--- src/rtl/fetch_redirect_ctrl.sv ---
// fetch_redirect_ctrl: owns the fetch PC, sequences instruction-bus requests,
// defers redirects that land mid-handshake, and filters out responses that
// belong to a killed (pre-redirect) path.
// Optional feature macro: FETCH_BPU_EN (predictor-directed next address).
module fetch_redirect_ctrl #(
  parameter logic [31:0] RESET_PC = 32'hbfc00000,
  parameter int unsigned MAX_OUT  = 2
) (
  input  logic        clk,
  input  logic        resetn,
  input  logic        exc_valid,
  input  logic [31:0] exc_pc,
  input  logic        eret,
  input  logic [31:0] epc,
  input  logic        bp_fail,
  input  logic [31:0] bp_pc,
  input  logic        bpu_taken,
  input  logic [31:0] bpu_target,
  input  logic        queue_full,
  output logic        ireq_valid,
  output logic [31:0] ireq_addr,
  input  logic        iaddr_ok,
  input  logic        idata_ok,
  input  logic [31:0] idata,
  output logic        resp_valid,
  output logic [31:0] resp_pc,
  output logic [31:0] resp_instr
);

  localparam int unsigned CW = $clog2(MAX_OUT + 1) + 1;
  localparam int unsigned PW = (MAX_OUT > 1) ? $clog2(MAX_OUT) : 1;
  localparam logic [CW-1:0] MAX_CNT  = CW'(MAX_OUT);
  localparam logic [PW-1:0] LAST_PTR = PW'(MAX_OUT - 1);

  logic [31:0]   r_pc;
  logic          r_req_active;
  logic          r_pend_valid;
  logic [31:0]   r_pend_pc;
  logic [1:0]    r_pend_prio;
  logic [CW-1:0] r_out_cnt;
  logic [CW-1:0] r_kill_cnt;
  logic [PW-1:0] r_wptr;
  logic [PW-1:0] r_rptr;
  logic [31:0]   r_fifo [MAX_OUT];

  logic          w_hard;
  logic [31:0]   w_hard_pc;
  logic [1:0]    w_hard_prio;
  logic          w_accept;
  logic          w_pop;
  logic          w_kill_dec;
  logic [CW-1:0] w_out_cnt_nxt;
  logic [CW-1:0] w_kill_nxt;
  logic [31:0]   w_seq_pc;
  logic [31:0]   w_pc_nxt;
  logic          w_req_nxt;
  logic          w_pend_valid_nxt;
  logic [31:0]   w_pend_pc_nxt;
  logic [1:0]    w_pend_prio_nxt;

  function automatic logic [PW-1:0] f_ptr_inc(input logic [PW-1:0] p);
    return (p == LAST_PTR) ? '0 : p + PW'(1);
  endfunction

  // Hard-redirect priority select: exception > ERET > mispredict.
  always_comb begin
    w_hard      = 1'b0;
    w_hard_pc   = '0;
    w_hard_prio = 2'd0;
    if (exc_valid) begin
      w_hard      = 1'b1;
      w_hard_pc   = exc_pc;
      w_hard_prio = 2'd2;
    end else if (eret) begin
      w_hard      = 1'b1;
      w_hard_pc   = epc;
      w_hard_prio = 2'd1;
    end else if (bp_fail) begin
      w_hard      = 1'b1;
      w_hard_pc   = bp_pc;
      w_hard_prio = 2'd0;
    end
  end

`ifdef FETCH_BPU_EN
  assign w_seq_pc = bpu_taken ? bpu_target : r_pc + 32'd4;
`else
  logic w_unused_bpu;
  assign w_unused_bpu = ^{bpu_taken, bpu_target};
  assign w_seq_pc     = r_pc + 32'd4;
`endif

  assign w_accept      = r_req_active & iaddr_ok;
  // A response with nothing outstanding is a protocol error and is dropped.
  assign w_pop         = idata_ok & (r_out_cnt != '0);
  assign w_kill_dec    = w_pop & (r_kill_cnt != '0);
  assign w_out_cnt_nxt = r_out_cnt + CW'(w_accept) - CW'(w_pop);

  // Next-state: fetch PC, pending redirect, issue and kill accounting.
  always_comb begin
    w_pc_nxt         = r_pc;
    w_pend_valid_nxt = r_pend_valid;
    w_pend_pc_nxt    = r_pend_pc;
    w_pend_prio_nxt  = r_pend_prio;
    w_req_nxt        = r_req_active;
    w_kill_nxt       = r_kill_cnt - CW'(w_kill_dec);

    if (w_accept) begin
      w_pend_valid_nxt = 1'b0;
      if (w_hard)            w_pc_nxt = w_hard_pc;
      else if (r_pend_valid) w_pc_nxt = r_pend_pc;
      else                   w_pc_nxt = w_seq_pc;
      // The request just accepted was fetched from the old path.
      if (r_pend_valid) w_kill_nxt = w_kill_nxt + CW'(1);
    end else if (w_hard) begin
      if (r_req_active) begin
        // Address must stay put on the bus; defer the redirect.
        if (!r_pend_valid || (w_hard_prio >= r_pend_prio)) begin
          w_pend_valid_nxt = 1'b1;
          w_pend_pc_nxt    = w_hard_pc;
          w_pend_prio_nxt  = w_hard_prio;
        end
      end else begin
        w_pc_nxt = w_hard_pc;
      end
    end

    // Everything still outstanding after this cycle is on the dead path.
    if (w_hard) w_kill_nxt = w_out_cnt_nxt;

    // An active request holds until accepted; otherwise issue when room.
    if (!r_req_active || w_accept)
      w_req_nxt = !queue_full && (w_out_cnt_nxt < MAX_CNT);
  end

  // Control registers with synchronous active-low reset.
  always_ff @(posedge clk) begin
    if (!resetn) begin
      r_pc         <= RESET_PC;
      r_req_active <= 1'b0;
      r_pend_valid <= 1'b0;
      r_pend_pc    <= '0;
      r_pend_prio  <= 2'd0;
      r_out_cnt    <= '0;
      r_kill_cnt   <= '0;
      r_wptr       <= '0;
      r_rptr       <= '0;
    end else begin
      r_pc         <= w_pc_nxt;
      r_req_active <= w_req_nxt;
      r_pend_valid <= w_pend_valid_nxt;
      r_pend_pc    <= w_pend_pc_nxt;
      r_pend_prio  <= w_pend_prio_nxt;
      r_out_cnt    <= w_out_cnt_nxt;
      r_kill_cnt   <= w_kill_nxt;
      if (w_accept) r_wptr <= f_ptr_inc(r_wptr);
      if (w_pop)    r_rptr <= f_ptr_inc(r_rptr);
    end
  end

  // PC FIFO storage; emptiness is tracked by the pointers and out_cnt.
  always_ff @(posedge clk) begin
    if (w_accept) r_fifo[r_wptr] <= r_pc;
  end

  assign ireq_valid = r_req_active;
  assign ireq_addr  = r_pc;
  assign resp_valid = w_pop && (r_kill_cnt == '0);
  assign resp_pc    = resp_valid ? r_fifo[r_rptr] : '0;
  assign resp_instr = resp_valid ? idata : '0;

  a_no_spurious_resp : assert property (
    @(posedge clk) disable iff (!resetn) idata_ok |-> (r_out_cnt != '0)
  );

endmodule

--- config.mk ---
export PLATFORM = asap7
export DESIGN_NAME = fetch_redirect_ctrl
export DESIGN_NICKNAME = d
export VERILOG_FILES = /design/src/rtl/fetch_redirect_ctrl.sv
export SDC_FILE = /design/constraint.sdc
export NUM_CORES = 1
export LEC_CHECK = 0
export BUFFER_PORTS_ARGS = -buffer_cell BUFx2_ASAP7_75t_R
export CAP_MARGIN = 0
export CORE_ASPECT_RATIO = 1.2
export CORE_MARGIN = 1.2
export CORE_UTILIZATION = 57
export CORNER = TC
export CTS_CLUSTER_DIAMETER = 5
export DETAILED_ROUTE_END_ITERATION = 7
export PLACE_DENSITY = 0.95
export RECOVER_POWER = 50
export SYNTH_ARGS = -nofsm -noshare
export SYNTH_HDL_FRONTEND = slang
export SYNTH_SLANG_ARGS = --single-unit
--- constraint.sdc ---
# times in ps, capacitances in fF
create_clock -name clk -period 530 [get_ports clk]
set_input_delay 106 -clock clk [delete_from_list [all_inputs] [get_ports clk]]
set_output_delay 106 -clock clk [all_outputs]
set_load 3 [all_outputs]
--- asap7_excerpts/config.mk ---
# Some lines of asap7/config.mk
# A value set with ?= is a default, which the design's own settings replace.
export DONT_USE_CELLS          = *x1p*_ASAP7* *xp*_ASAP7*
export DONT_USE_CELLS          += SDF* ICG*
export IO_PLACER_H             ?= M4
export IO_PLACER_V             ?= M5
export PLACE_DENSITY ?= 0.60
export MIN_ROUTING_LAYER       ?= M2
export MIN_CLK_ROUTING_LAYER   ?= M4
export MAX_ROUTING_LAYER       ?= M7
--- asap7_excerpts/tech.lef ---
# Some lines of asap7/lef/asap7_tech_1x_201209.lef
LAYER M1
  TYPE ROUTING ;
  DIRECTION VERTICAL ;
  PITCH 0.036 ;
  WIDTH 0.018 ;
END M1
LAYER M2
  TYPE ROUTING ;
  DIRECTION HORIZONTAL ;
  WIDTH 0.018 ;
  PITCH 0.045 0.036 ;
END M2
LAYER M3
  TYPE ROUTING ;
  DIRECTION VERTICAL ;
  PITCH 0.036 ;
  WIDTH 0.018 ;
END M3
LAYER M4
  TYPE ROUTING ;
  DIRECTION HORIZONTAL ;
  PITCH 0.048 ;
  WIDTH 0.024 ;
END M4
LAYER M5
  TYPE ROUTING ;
  DIRECTION VERTICAL ;
  PITCH 0.048 ;
  WIDTH 0.024 ;
END M5
LAYER M6
  TYPE ROUTING ;
  DIRECTION HORIZONTAL ;
  PITCH 0.064 ;
  WIDTH 0.032 ;
END M6
LAYER M7
  TYPE ROUTING ;
  DIRECTION VERTICAL ;
  PITCH 0.064 ;
  WIDTH 0.032 ;
  TYPE ROUTING ;
  DIRECTION VERTICAL ;
END M7
# Some lines of asap7/lef/asap7sc7p5t_28_R_1x_220121a.lef
SITE asap7sc7p5t
  CLASS CORE ;
  SIZE 0.054 BY 0.270 ;
END asap7sc7p5t
--- asap7_excerpts/setRC.tcl ---
# Some lines of asap7/setRC.tcl
# kohm/um and fF/um, for estimates until the routed wires are extracted.
set_layer_rc -layer M2 -resistance 4.62311E-02 -capacitance 1.84542E-01
set_layer_rc -layer M3 -resistance 3.63251E-02 -capacitance 1.53955E-01
set_layer_rc -layer M4 -resistance 2.03083E-02 -capacitance 1.89434E-01
set_layer_rc -layer M5 -resistance 1.93005E-02 -capacitance 1.71593E-01
set_layer_rc -layer M6 -resistance 1.18619E-02 -capacitance 1.76146E-01
set_layer_rc -layer M7 -resistance 1.25311E-02 -capacitance 1.47030E-01
set_wire_rc -signal -resistance 3.23151E-02 -capacitance 1.73323E-01
set_wire_rc -clock -resistance 5.13971E-02 -capacitance 1.44549E-01
--- asap7_excerpts/cells.lib ---
/* Parts of the Liberty data used for synthesis and timing (excerpt, values as in the source). It
   holds, for a selection of cell families, the type with the most instances after synthesis. Some
   cells of the worst setup path after layout are included. Delay tables are given for some arcs of
   that path, cut to the rows and columns near its slews and loads. Where several tables fit an
   arc's edges, the slowest sets its delay; tables that set no delay on this path are left out.
   Further tables are examples, with their first few index points only. All files have the units and
   conditions of the first. Everything else is left out. */
/* asap7/lib/NLDM/asap7sc7p5t_INVBUF_RVT_TT_nldm_220122.lib.gz */
library (asap7sc7p5t_INVBUF_RVT_TT_nldm_211120) {
  delay_model : table_lookup;
  capacitive_load_unit (1,ff);
  leakage_power_unit : "1pW";
  time_unit : "1ps";
  voltage_unit : "1V";
  input_threshold_pct_fall : 50;
  input_threshold_pct_rise : 50;
  nom_temperature : 25;
  nom_voltage : 0.7;
  output_threshold_pct_fall : 50;
  output_threshold_pct_rise : 50;
  slew_lower_threshold_pct_fall : 10;
  slew_lower_threshold_pct_rise : 10;
  slew_upper_threshold_pct_fall : 90;
  slew_upper_threshold_pct_rise : 90;
  operating_conditions (PVT_0P7V_25C) {
    process : 1;
    temperature : 25;
    voltage : 0.7;
  }
  lu_table_template (delay_template_7x7_x1) {
    variable_1 : input_net_transition;
    variable_2 : total_output_net_capacitance;
  }
  cell (BUFx10_ASAP7_75t_R) {
    area : 0.20412;
    pin (Y) {
      direction : output;
      function : "A";
      timing () {
        related_pin : "A";
        timing_sense : positive_unate;
        timing_type : combinational;
        cell_rise (delay_template_7x7_x1) {
          index_1 ("40, 80, 160");
          index_2 ("23.04, 46.08");
          values ( \
            "39.7424, 49.6565", \
            "48.8141, 58.7507", \
            "61.2113, 71.3263" \
          );
        }
      }
    }
    pin (A) {
      direction : input;
      capacitance : 1.20694;
    }
  }
  cell (BUFx2_ASAP7_75t_R) {
    area : 0.0729;
    pin (Y) {
      direction : output;
      function : "A";
      timing () {
        related_pin : "A";
        timing_sense : positive_unate;
        timing_type : combinational;
        cell_rise (delay_template_7x7_x1) {
          index_1 ("10, 20");
          index_2 ("1.44, 2.88, 5.76, 11.52");
          values ( \
            "18.9382, 22.2233, 28.3809, 39.8884", \
            "22.2077, 25.515, 31.5351, 43.0399" \
          );
        }
      }
    }
    pin (A) {
      direction : input;
      capacitance : 0.534279;
    }
  }
}
/* asap7/lib/NLDM/asap7sc7p5t_OA_RVT_TT_nldm_211120.lib.gz */
library (asap7sc7p5t_OA_RVT_TT_nldm_211120) {
  lu_table_template (delay_template_7x7_x1) {
    variable_1 : input_net_transition;
    variable_2 : total_output_net_capacitance;
  }
  cell (OA211x2_ASAP7_75t_R) {
    area : 0.11664;
    pin (Y) {
      direction : output;
      function : "(A1 * B * C) + (A2 * B * C)";
      timing () {
        related_pin : "B";
        timing_sense : positive_unate;
        timing_type : combinational;
        when : "(A1 * !A2 * C)";
        cell_rise (delay_template_7x7_x1) {
          index_1 ("20, 40, 80, 160");
          index_2 ("1.44, 2.88");
          values ( \
            "30.5514, 34.6914", \
            "35.2752, 39.3389", \
            "41.9264, 46.1961", \
            "51.2386, 55.7007" \
          );
        }
      }
    }
    pin (A1) {
      direction : input;
      capacitance : 0.488092;
    }
    pin (A2) {
      direction : input;
      capacitance : 0.516908;
    }
    pin (B) {
      direction : input;
      capacitance : 0.393812;
    }
    pin (C) {
      direction : input;
      capacitance : 0.404454;
    }
  }
  cell (OA21x2_ASAP7_75t_R) {
    area : 0.10206;
    leakage_power () {
      value : 177.822;
    }
    pin (Y) {
      direction : output;
      function : "(A1 * B) + (A2 * B)";
    }
    pin (A1) {
      direction : input;
      capacitance : 0.554684;
    }
    pin (A2) {
      direction : input;
      capacitance : 0.584891;
    }
    pin (B) {
      direction : input;
      capacitance : 0.572654;
    }
  }
}
/* asap7/lib/NLDM/asap7sc7p5t_SEQ_RVT_TT_nldm_220123.lib */
library (asap7sc7p5t_SEQ_RVT_TT_nldm_220123) {
  lu_table_template (delay_template_7x7) {
    variable_1 : input_net_transition;
    variable_2 : total_output_net_capacitance;
  }
  power_lut_template (passive_power_template_7x1) {
    variable_1 : input_transition_time;
  }
  cell (DFFHQNx1_ASAP7_75t_R) {
    area : 0.2916;
    leakage_power () {
      value : 229.737;
    }
    pin (QN) {
      direction : output;
      function : "IQN";
      timing () {
        related_pin : "CLK";
        timing_sense : non_unate;
        timing_type : rising_edge;
        cell_fall (delay_template_7x7) {
          index_1 ("10, 20");
          index_2 ("1.44, 2.88, 5.76, 11.52");
          values ( \
            "52.3665, 60.6831, 73.1098, 93.7363", \
            "55.6394, 63.9543, 76.3841, 97.0178" \
          );
        }
      }
    }
    pin (CLK) {
      direction : input;
      capacitance : 0.474736;
      internal_power () {
        when : "(!D * !QN)";
        fall_power (passive_power_template_7x1) {
          index_1 ("5, 10, 20");
          values ( \
            "0.573837, 0.570405, 0.564506" \
          );
        }
      }
    }
    pin (D) {
      direction : input;
      capacitance : 0.558822;
    }
    ff (IQN,IQNN) {
      clocked_on : "CLK";
      next_state : "!D";
    }
  }
}
/* asap7/lib/NLDM/asap7sc7p5t_SIMPLE_RVT_TT_nldm_211120.lib.gz */
library (asap7sc7p5t_SIMPLE_RVT_TT_nldm_211120) {
  lu_table_template (delay_template_7x7_x1) {
    variable_1 : input_net_transition;
    variable_2 : total_output_net_capacitance;
  }
  cell (AND2x2_ASAP7_75t_R) {
    area : 0.08748;
    leakage_power () {
      value : 149.786;
    }
    pin (Y) {
      direction : output;
      function : "(A * B)";
    }
    pin (A) {
      direction : input;
      capacitance : 0.483326;
    }
    pin (B) {
      direction : input;
      capacitance : 0.526322;
    }
  }
  cell (AND4x2_ASAP7_75t_R) {
    area : 0.11664;
    pin (Y) {
      direction : output;
      function : "(A * B * C * D)";
      timing () {
        related_pin : "D";
        timing_sense : positive_unate;
        timing_type : combinational;
        cell_rise (delay_template_7x7_x1) {
          index_1 ("40, 80, 160");
          index_2 ("2.88, 5.76, 11.52, 23.04");
          values ( \
            "45.8647, 53.5304, 66.5507, 90.2884", \
            "50.3057, 58.1236, 71.3448, 95.1587", \
            "56.9762, 64.9899, 78.3974, 102.398" \
          );
        }
      }
    }
    pin (A) {
      direction : input;
      capacitance : 0.594102;
    }
    pin (B) {
      direction : input;
      capacitance : 0.551155;
    }
    pin (C) {
      direction : input;
      capacitance : 0.548683;
    }
    pin (D) {
      direction : input;
      capacitance : 0.565816;
    }
  }
  cell (NAND2x1_ASAP7_75t_R) {
    area : 0.08748;
    leakage_power () {
      value : 91.2355;
    }
    pin (Y) {
      direction : output;
      function : "(!A) + (!B)";
    }
    pin (A) {
      direction : input;
      capacitance : 0.990183;
    }
    pin (B) {
      direction : input;
      capacitance : 0.990331;
    }
  }
  cell (NAND3x1_ASAP7_75t_R) {
    area : 0.16038;
    pin (Y) {
      direction : output;
      function : "(!A) + (!B) + (!C)";
      timing () {
        related_pin : "C";
        timing_sense : negative_unate;
        timing_type : combinational;
        cell_rise (delay_template_7x7_x1) {
          index_1 ("40, 80");
          index_2 ("1.44, 2.88");
          values ( \
            "30.1082, 36.1532", \
            "41.532, 49.5741" \
          );
        }
      }
    }
    pin (A) {
      direction : input;
      capacitance : 1.29358;
    }
    pin (B) {
      direction : input;
      capacitance : 1.26033;
    }
    pin (C) {
      direction : input;
      capacitance : 1.208;
    }
  }
}
# [Word level (Yosys, flattened, before mapping)]
# Memory sizes are Yosys's and may differ from the RTL's. A register that Yosys moved wholly into a read port is not among the register bits.
# Index checks and enable logic that the tools add are counted.
[totals] regBits=76 out_inout_bits=98 memories=1 elab_cells=64 in_bits=169 ramBits=64
[memory_table] name="r_fifo" depth=2 word_bits=32 read_ports=1 rd_clocked_by_memory_dff=1 write_ports=1 line_no="44" source="logic [31:0] r_fifo [MAX_OUT];"
[op_classes] n_reduce_logical=15 n_bitwise=5 n_mux=24 n_eq_ne=1 add_sub_neg=7 order_cmp=2
[ops] cell="two-way mux 32 bit" n=10
[ops] cell="adder 32 x 3 -> 32 bit (second input constant)" n=1
[ops] cell="two-way mux 1 bit" n=10
[ops] cell="two-way mux 3 bit" n=3
[ops] cell="nonzero test 3 bit" n=2
[ops] cell="subtractor 3 x 1 -> 3 bit" n=2
[ops] cell="AND reduction 4 bit" n=1
[ops] cell="adder 3 x 1 -> 3 bit" n=1
[ops] cell="adder 3 x 1 -> 3 bit (second input constant)" n=1
[ops] cell="bitwise AND 1 bit" n=3
[ops] cell="logical NOT 1 bit" n=3
[ops] cell="logical NOT 3 bit" n=1
[ops] cell="less-than comparator 3 x 2 -> 1 bit (second input constant)" n=1
[ops] cell="AND reduction 3 bit" n=1
[ops] cell="adder 1 bit (second input constant)" n=2
[ops] cell=">= comparator 2 bit" n=1
[ops] cell="logical AND 1 bit" n=2
[ops] cell="logical OR 1 bit" n=2
[ops] cell="two-way mux 2 bit" n=1
[ops] cell="!= test 2 x 1 -> 1 bit (second input constant)" n=1
[ops] cell="inverter 1 bit" n=2
[ops] cell="AND reduction 2 bit" n=1
[ops] cell="nonzero test 2 bit" n=1
[ops] cell="OR reduction 2 bit" n=1

# [Logic depth before layout (Yosys ltp)]
[depth] word_depth=8 mapped_depth=11 ltp_nobuf=10

# [Least setup slack after synthesis]
# OpenSTA, ideal clock, no wires.
[synth_timing] kind="register -> register" from="reg r_req_active (netlist: ireq_valid)" to="reg r_kill_cnt[2]" required_ps=512.2 n_path_buf=1 path_stages_with_launch=12 period_less_slack_ps=384.1 arrival_time_ps=366.3 setup_ps=17.8 setup_slack_ps=145.9 path_cell_list="DFFHQNx1 BUFx3 INVx1 NAND2x1 XNOR2x2 AND2x2 FAx1 XNOR2x2 XNOR2x2 AND2x2 AO21x1 OA21x2"
[synth_via] elab_chain_cells=4 word_cells_on_any_way=5 cone_classes="add/sub (2); mux (2); bitwise (1)"
[synth_lines] element="start: declaration" line_no="36" source="logic r_req_active;"
[synth_lines] element="start signal: assignment" line_no="150" source="r_req_active <= w_req_nxt;"
[synth_lines] element="bitwise AND 1 bit (*)" line_no="93" source="assign w_accept = r_req_active & iaddr_ok;"
[synth_lines] element="adder 3 x 1 -> 3 bit" line_no="97" source="assign w_out_cnt_nxt = r_out_cnt + CW'(w_accept) - CW'(w_pop);"
[synth_lines] element="subtractor 3 x 1 -> 3 bit" line_no="97"
[synth_lines] element="two-way mux 3 bit (*)" line_no="129" source="if (w_hard) w_kill_nxt = w_out_cnt_nxt;"
[synth_lines] element="end signal: assignment" line_no="155" source="r_kill_cnt <= w_kill_nxt;"
[synth_lines] element="end: declaration" line_no="41" source="logic [CW-1:0] r_kill_cnt;"
# Mark *: on every way between the ends. The rest lies on a longest branch, timed or not.
# A chain may end at the register's enable or synchronous reset.

# [Worst setup path in the final report]
[layout_timing] from="reg r_out_cnt[1]" to="out resp_pc[12]"
[layout_via] elab_chain_cells=4
[layout_lines] element="start: declaration" line_no="40" source="logic [CW-1:0] r_out_cnt;"
[layout_lines] element="start signal: assignment" line_no="154" source="r_out_cnt <= w_out_cnt_nxt;"
[layout_lines] element="nonzero test 3 bit" line_no="95" source="assign w_pop = idata_ok & (r_out_cnt != '0);"
[layout_lines] element="bitwise AND 1 bit" line_no="95"
[layout_lines] element="logical AND 1 bit" line_no="168" source="assign resp_valid = w_pop && (r_kill_cnt == '0);"
[layout_lines] element="two-way mux 32 bit" line_no="169" source="assign resp_pc = resp_valid ? r_fifo[r_rptr] : '0;"
[layout_lines] element="end: declaration" line_no="26" source="output logic [31:0] resp_pc,"
# No other way between the ends.

# [Cells and area after synthesis, for the excerpt's cell types]
[synth_cell_usage] cell="DFFHQNx1" n=141 area_um2=41.116
[synth_cell_usage] cell="NAND2x1" n=126 area_um2=11.022
[synth_cell_usage] cell="OA21x2" n=120 area_um2=12.247
[synth_cell_usage] cell="AND2x2" n=111 area_um2=9.710
[synth_cell_usage] cell="BUFx2" n=84 area_um2=6.124
[synth_cell_usage] cell="OA211x2" n=81 area_um2=9.448
[synth_cell_usage] cell="NAND3x1" n=1 area_um2=0.160
[synth_cell_usage] cell="other types (28)" n=385 area_um2=36.202
[synth_cell_usage] cell="all cells" n=1049 area_um2=126.030

# [Cell delays on the worst setup path of the routed design]
# Extracted parasitics: loads include the wires, and delays are computed at the effective capacitance, not at the whole load.
[layout_path_start] kind="register -> output" launch_clock_arrival_ps=83.9
[layout_arcs] cell="DFFHQNx1" pins="CLK to QN" edges="rise to fall" input_wire_delay_ps=0.0 input_slew_ps=15.2 load_cap_fF=4.44 arc_delay_ps=69.0
[layout_arcs] cell="NAND3x1" pins="C to Y" edges="fall to rise" input_wire_delay_ps=0.3 input_slew_ps=47.0 load_cap_fF=2.78 arc_delay_ps=37.9
[layout_arcs] cell="AND2x2" pins="B to Y" edges="rise to rise" input_wire_delay_ps=0.5 input_slew_ps=42.6 load_cap_fF=8.75 arc_delay_ps=45.2
[layout_arcs] cell="AND4x2" pins="D to Y" edges="rise to rise" input_wire_delay_ps=0.8 input_slew_ps=45.5 load_cap_fF=7.24 arc_delay_ps=56.8
[layout_arcs] cell="BUFx10" pins="A to Y" edges="rise to rise" input_wire_delay_ps=0.3 input_slew_ps=44.9 load_cap_fF=31.95 arc_delay_ps=37.6
[layout_arcs] cell="OA211x2" pins="B to Y" edges="rise to rise" input_wire_delay_ps=15.9 input_slew_ps=62.5 load_cap_fF=0.69 arc_delay_ps=36.8
[layout_arcs] cell="BUFx2" pins="A to Y" edges="rise to rise" input_wire_delay_ps=0.1 input_slew_ps=14.2 load_cap_fF=3.67 arc_delay_ps=24.9
[layout_path_end] arrival_time_ps=410.8 required_ps=424.0 setup_slack_ps=13.2

==> impl_metrics.tcl <==
set metrics [dict create \
    synth_seq_area_share 0.326 \
    status "completed" \
    seqPwrFrac 0.398 \
    cp_max_fo 55 \
    drt_iter0_markers 350 \
    nets 1399 \
    netlist_instances 1049 \
    synthesis.area_um2 126 \
    whs_path_depth 3 \
    relSlewSlack 0.0677 \
    drv_cap 0 \
    yosysTopAreaCellShare 0.326 \
    die_area_um2 299 \
    fin_util 0.680 \
    fmax_mhz 1930 \
    drc_errors 0 \
    syn-num-nets 1219 \
    via_count 10100 \
    post_drt_wl_per_cell_um 2.08 \
    portBuffers 233 \
    power.leakage_nw 134 \
    start_util 0.586 \
    clock_latency_ps 84 \
    tightest_slew_ps 298 \
    criticalPathCategory "register to output port" \
    power.share.clock 0.195 \
    maxSlewViolCount 0 \
    start_kind "register" \
    switching_share 0.343 \
    rsz0062_at_grt "false" \
    p_per_area_mw_per_mm2 10400 \
    power_switching_uw 523 \
    viasPerCell 7.40 \
    place_congestion 0.605 \
    area_growth_syn_to_layout_pct 16.1 \
    cts_buffers 17 \
    row_count 59 \
    arrival_ps 411 \
    tns_ps 0 \
    core_um2 215 \
    drive_gt1_frac 0.509 \
    setup_viol 0 \
    firstDrtPassIters 6 \
    period_share 0.975 \
    cts.sinks 141 \
    ir_drop_mv 3.19 \
    synth_cell_types 35 \
    grt_pass1_vias 9030 \
    holdCritPathClass "input port to register" \
    wirelength_um 2830 \
    crit_path_end_kind "output port" \
    finalWorstPathRequiredPeriod_ps 517 \
    clock_tree.root_cell "BUFx4" \
    required_ps 424 \
    synth-seq-cells 141 \
    synthFlopType "DFFHQNx1" \
    die_y_um 18.7 \
    cts_tree "built" \
    h-tree-depth 4 \
    die_w_um 16.0 \
    grt_start_max_net_pins 65 \
    clk_pin_slew_ps 15 \
    ys_async_sr_fraction 0 \
    yosysTopAreaCell "DFFHQNx1" \
    track_usage 0.112 \
    ys.warnings.count 1 \
    post-dp-hpwl_um 2110 \
    diodes 0 \
    rr_worst_depth 10 \
    combPwrFrac 0.407 \
    internal-power_uw 1000 \
    fin_skew_ps 5.16 \
    ios 267 \
    ant_nets 0 \
    grt_overflow 0 \
    netlist_top_cells_area "DFFHQNx1 33%, OA21x2 9.7%, NAND2x1 8.7%, AND2x2 7.7%, OA211x2 7.5%" \
    hold_violations 0 \
    syn_avg_cell_area_um2 0.120 \
    grt_pass1_wl_um 4460 \
    cts.path.max_buffers 2 \
]
[cells by family (layout without fill, tap and decap cells)]
family / Yosys count / in the layout / share of synthesized area
xor+xnor: 10 / 10 / 0.0127
fa+ha+maj: 1 / 1 / 0.00162
flops: 141 / 141 / 0.326
buf+inv: 183 / 375 / 0.0855
compound gates: 337 / 337 / 0.303
simple gates: 377 / 377 / 0.271
[state kept, by name, indices dropped and copies added (netlist names), named ones only]
| signal | flops |
|---|---|
| r_fifo | 64 |
| ireq_addr | 32 |
| r_pend_pc | 32 |
| r_kill_cnt | 3 |
| r_out_cnt | 3 |
| r_pend_prio | 2 |
| ireq_valid | 1 |
| r_pend_valid | 1 |
| r_rptr | 1 |
| r_wptr | 1 |
[cell usage after synthesis, types with 2 or more instances]
master,n
BUFx2,84
NOR2x1,17
AO22x1,2
XNOR2x2,9
OR3x1,55
AO221x1,13
DFFHQNx1,141
BUFx3,5
OA31x2,9
OAI22x1,4
AND3x1,17
AND4x1,8
INVx1,93
OA211x2,81
AOI211x1,3
OAI21x1,24
AOI221x1,2
OR2x2,9
OA21x2,120
AOI22x1,2
NOR3x1,8
AO31x2,4
AOI21x1,4
AO21x1,64
AO32x1,3
AND2x2,111
NAND2x1,126
OR4x1,21
OR5x1,4
[layout by cell type, fill, tap and decap left out, types with 3 or more instances in the layout]
| master | count |
|---|---|
| AND2x2 | 111 |
| AND3x1 | 17 |
| AND4x1 | 7 |
| AO21x1 | 63 |
| AO221x1 | 13 |
| AO31x2 | 4 |
| AO32x1 | 3 |
| AOI211x1 | 3 |
| AOI21x1 | 4 |
| BUFx10 | 19 |
| BUFx2 | 244 |
| BUFx3 | 8 |
| BUFx4f | 3 |
| DFFHQNx1 | 139 |
| INVx1 | 93 |
| INVx3 | 3 |
| INVx5 | 3 |
| NAND2x1 | 126 |
| NOR2x1 | 17 |
| NOR3x1 | 8 |
| OA211x2 | 81 |
| OA21x2 | 120 |
| OA31x2 | 9 |
| OAI21x1 | 24 |
| OAI22x1 | 4 |
| OR2x2 | 9 |
| OR3x1 | 55 |
| OR4x1 | 21 |
| OR5x1 | 4 |
| XNOR2x2 | 9 |
[worst paths after layout]
check | startpoint | to | slack (ps)
worst min register to register | r_pend_pc[12] | r_pend_pc[12] | 67
worst max-delay path | r_out_cnt[1] | resp_pc[12] | 13
worst max register to register | ireq_valid | r_kill_cnt[2] | 94
worst min-delay path | queue_full | ireq_valid | 61
[metal layers]
metal  up-vias  routed length [µm]  global-route usage  part of all wire
M1        3964                   -                   -                 -
M2        5219                1050               0.267              0.37
M3         794                1250               0.208              0.44
M4          78                 457              0.0518              0.16
M5           0                  67              0.0228             0.024
M6           0                   0                   0                 0
M7           -                   0                   0                 0
[repair_timing]
| item | in CTS | in global routing |
|---|---|---|
| hold buffers | 0 | 0 |
| setup buffers | 0 | 0 |
| setup endpoints to repair | 0 | 44 |
| gates resized for setup | 0 | 1 |
[power by group through the flow]
stage	Sequential, mW	Clock (mW)	Combinational, mW
2_1_floorplan	0.593	0	0.528
3_3_place_gp	0.615	0	0.608
3_5_place_dp	0.617	0	0.617
4_1_cts	0.607	0.297	0.620
5_1_grt	0.613	0.307	0.649
6_report	0.607	0.297	0.619
[final cells by class]
cell class / instances / area [µm²]
clock inverters: 7 / 0.642
well taps: 118 / 3.44
inverters: 93 / 4.07
clock buffers: 24 / 4.27
fillers: 1050 / 68.8
repair buffers: 251 / 18.5
multi-input cells: 725 / 74.2
flip-flops and latches: 141 / 41.1
[metrics by stage]
stage	power, mW	cell area (µm²)	std cells	hold slack [ps]	setup WS (ps)
finish	1.52	146	1359	61.3	13.2
global route	1.57	146	1359	57.1	1.55
CTS	1.52	146	1359	60.6	6.10
detailed placement	1.23	141	1328	67.1	81.3
floorplan	1.12	126	1049	64.4	146
global placement	1.22	141	1328	65.9	85.5
[worst max-delay path, stage by stage (launching register included)]
cell      delay (ps)
DFFHQNx1          69
NAND3x1           38
AND2x2            45
AND4x2            57
BUFx10            38
OA211x2           37
BUFx2             25
No activity file was read; power rests on OpenSTA's default activity.
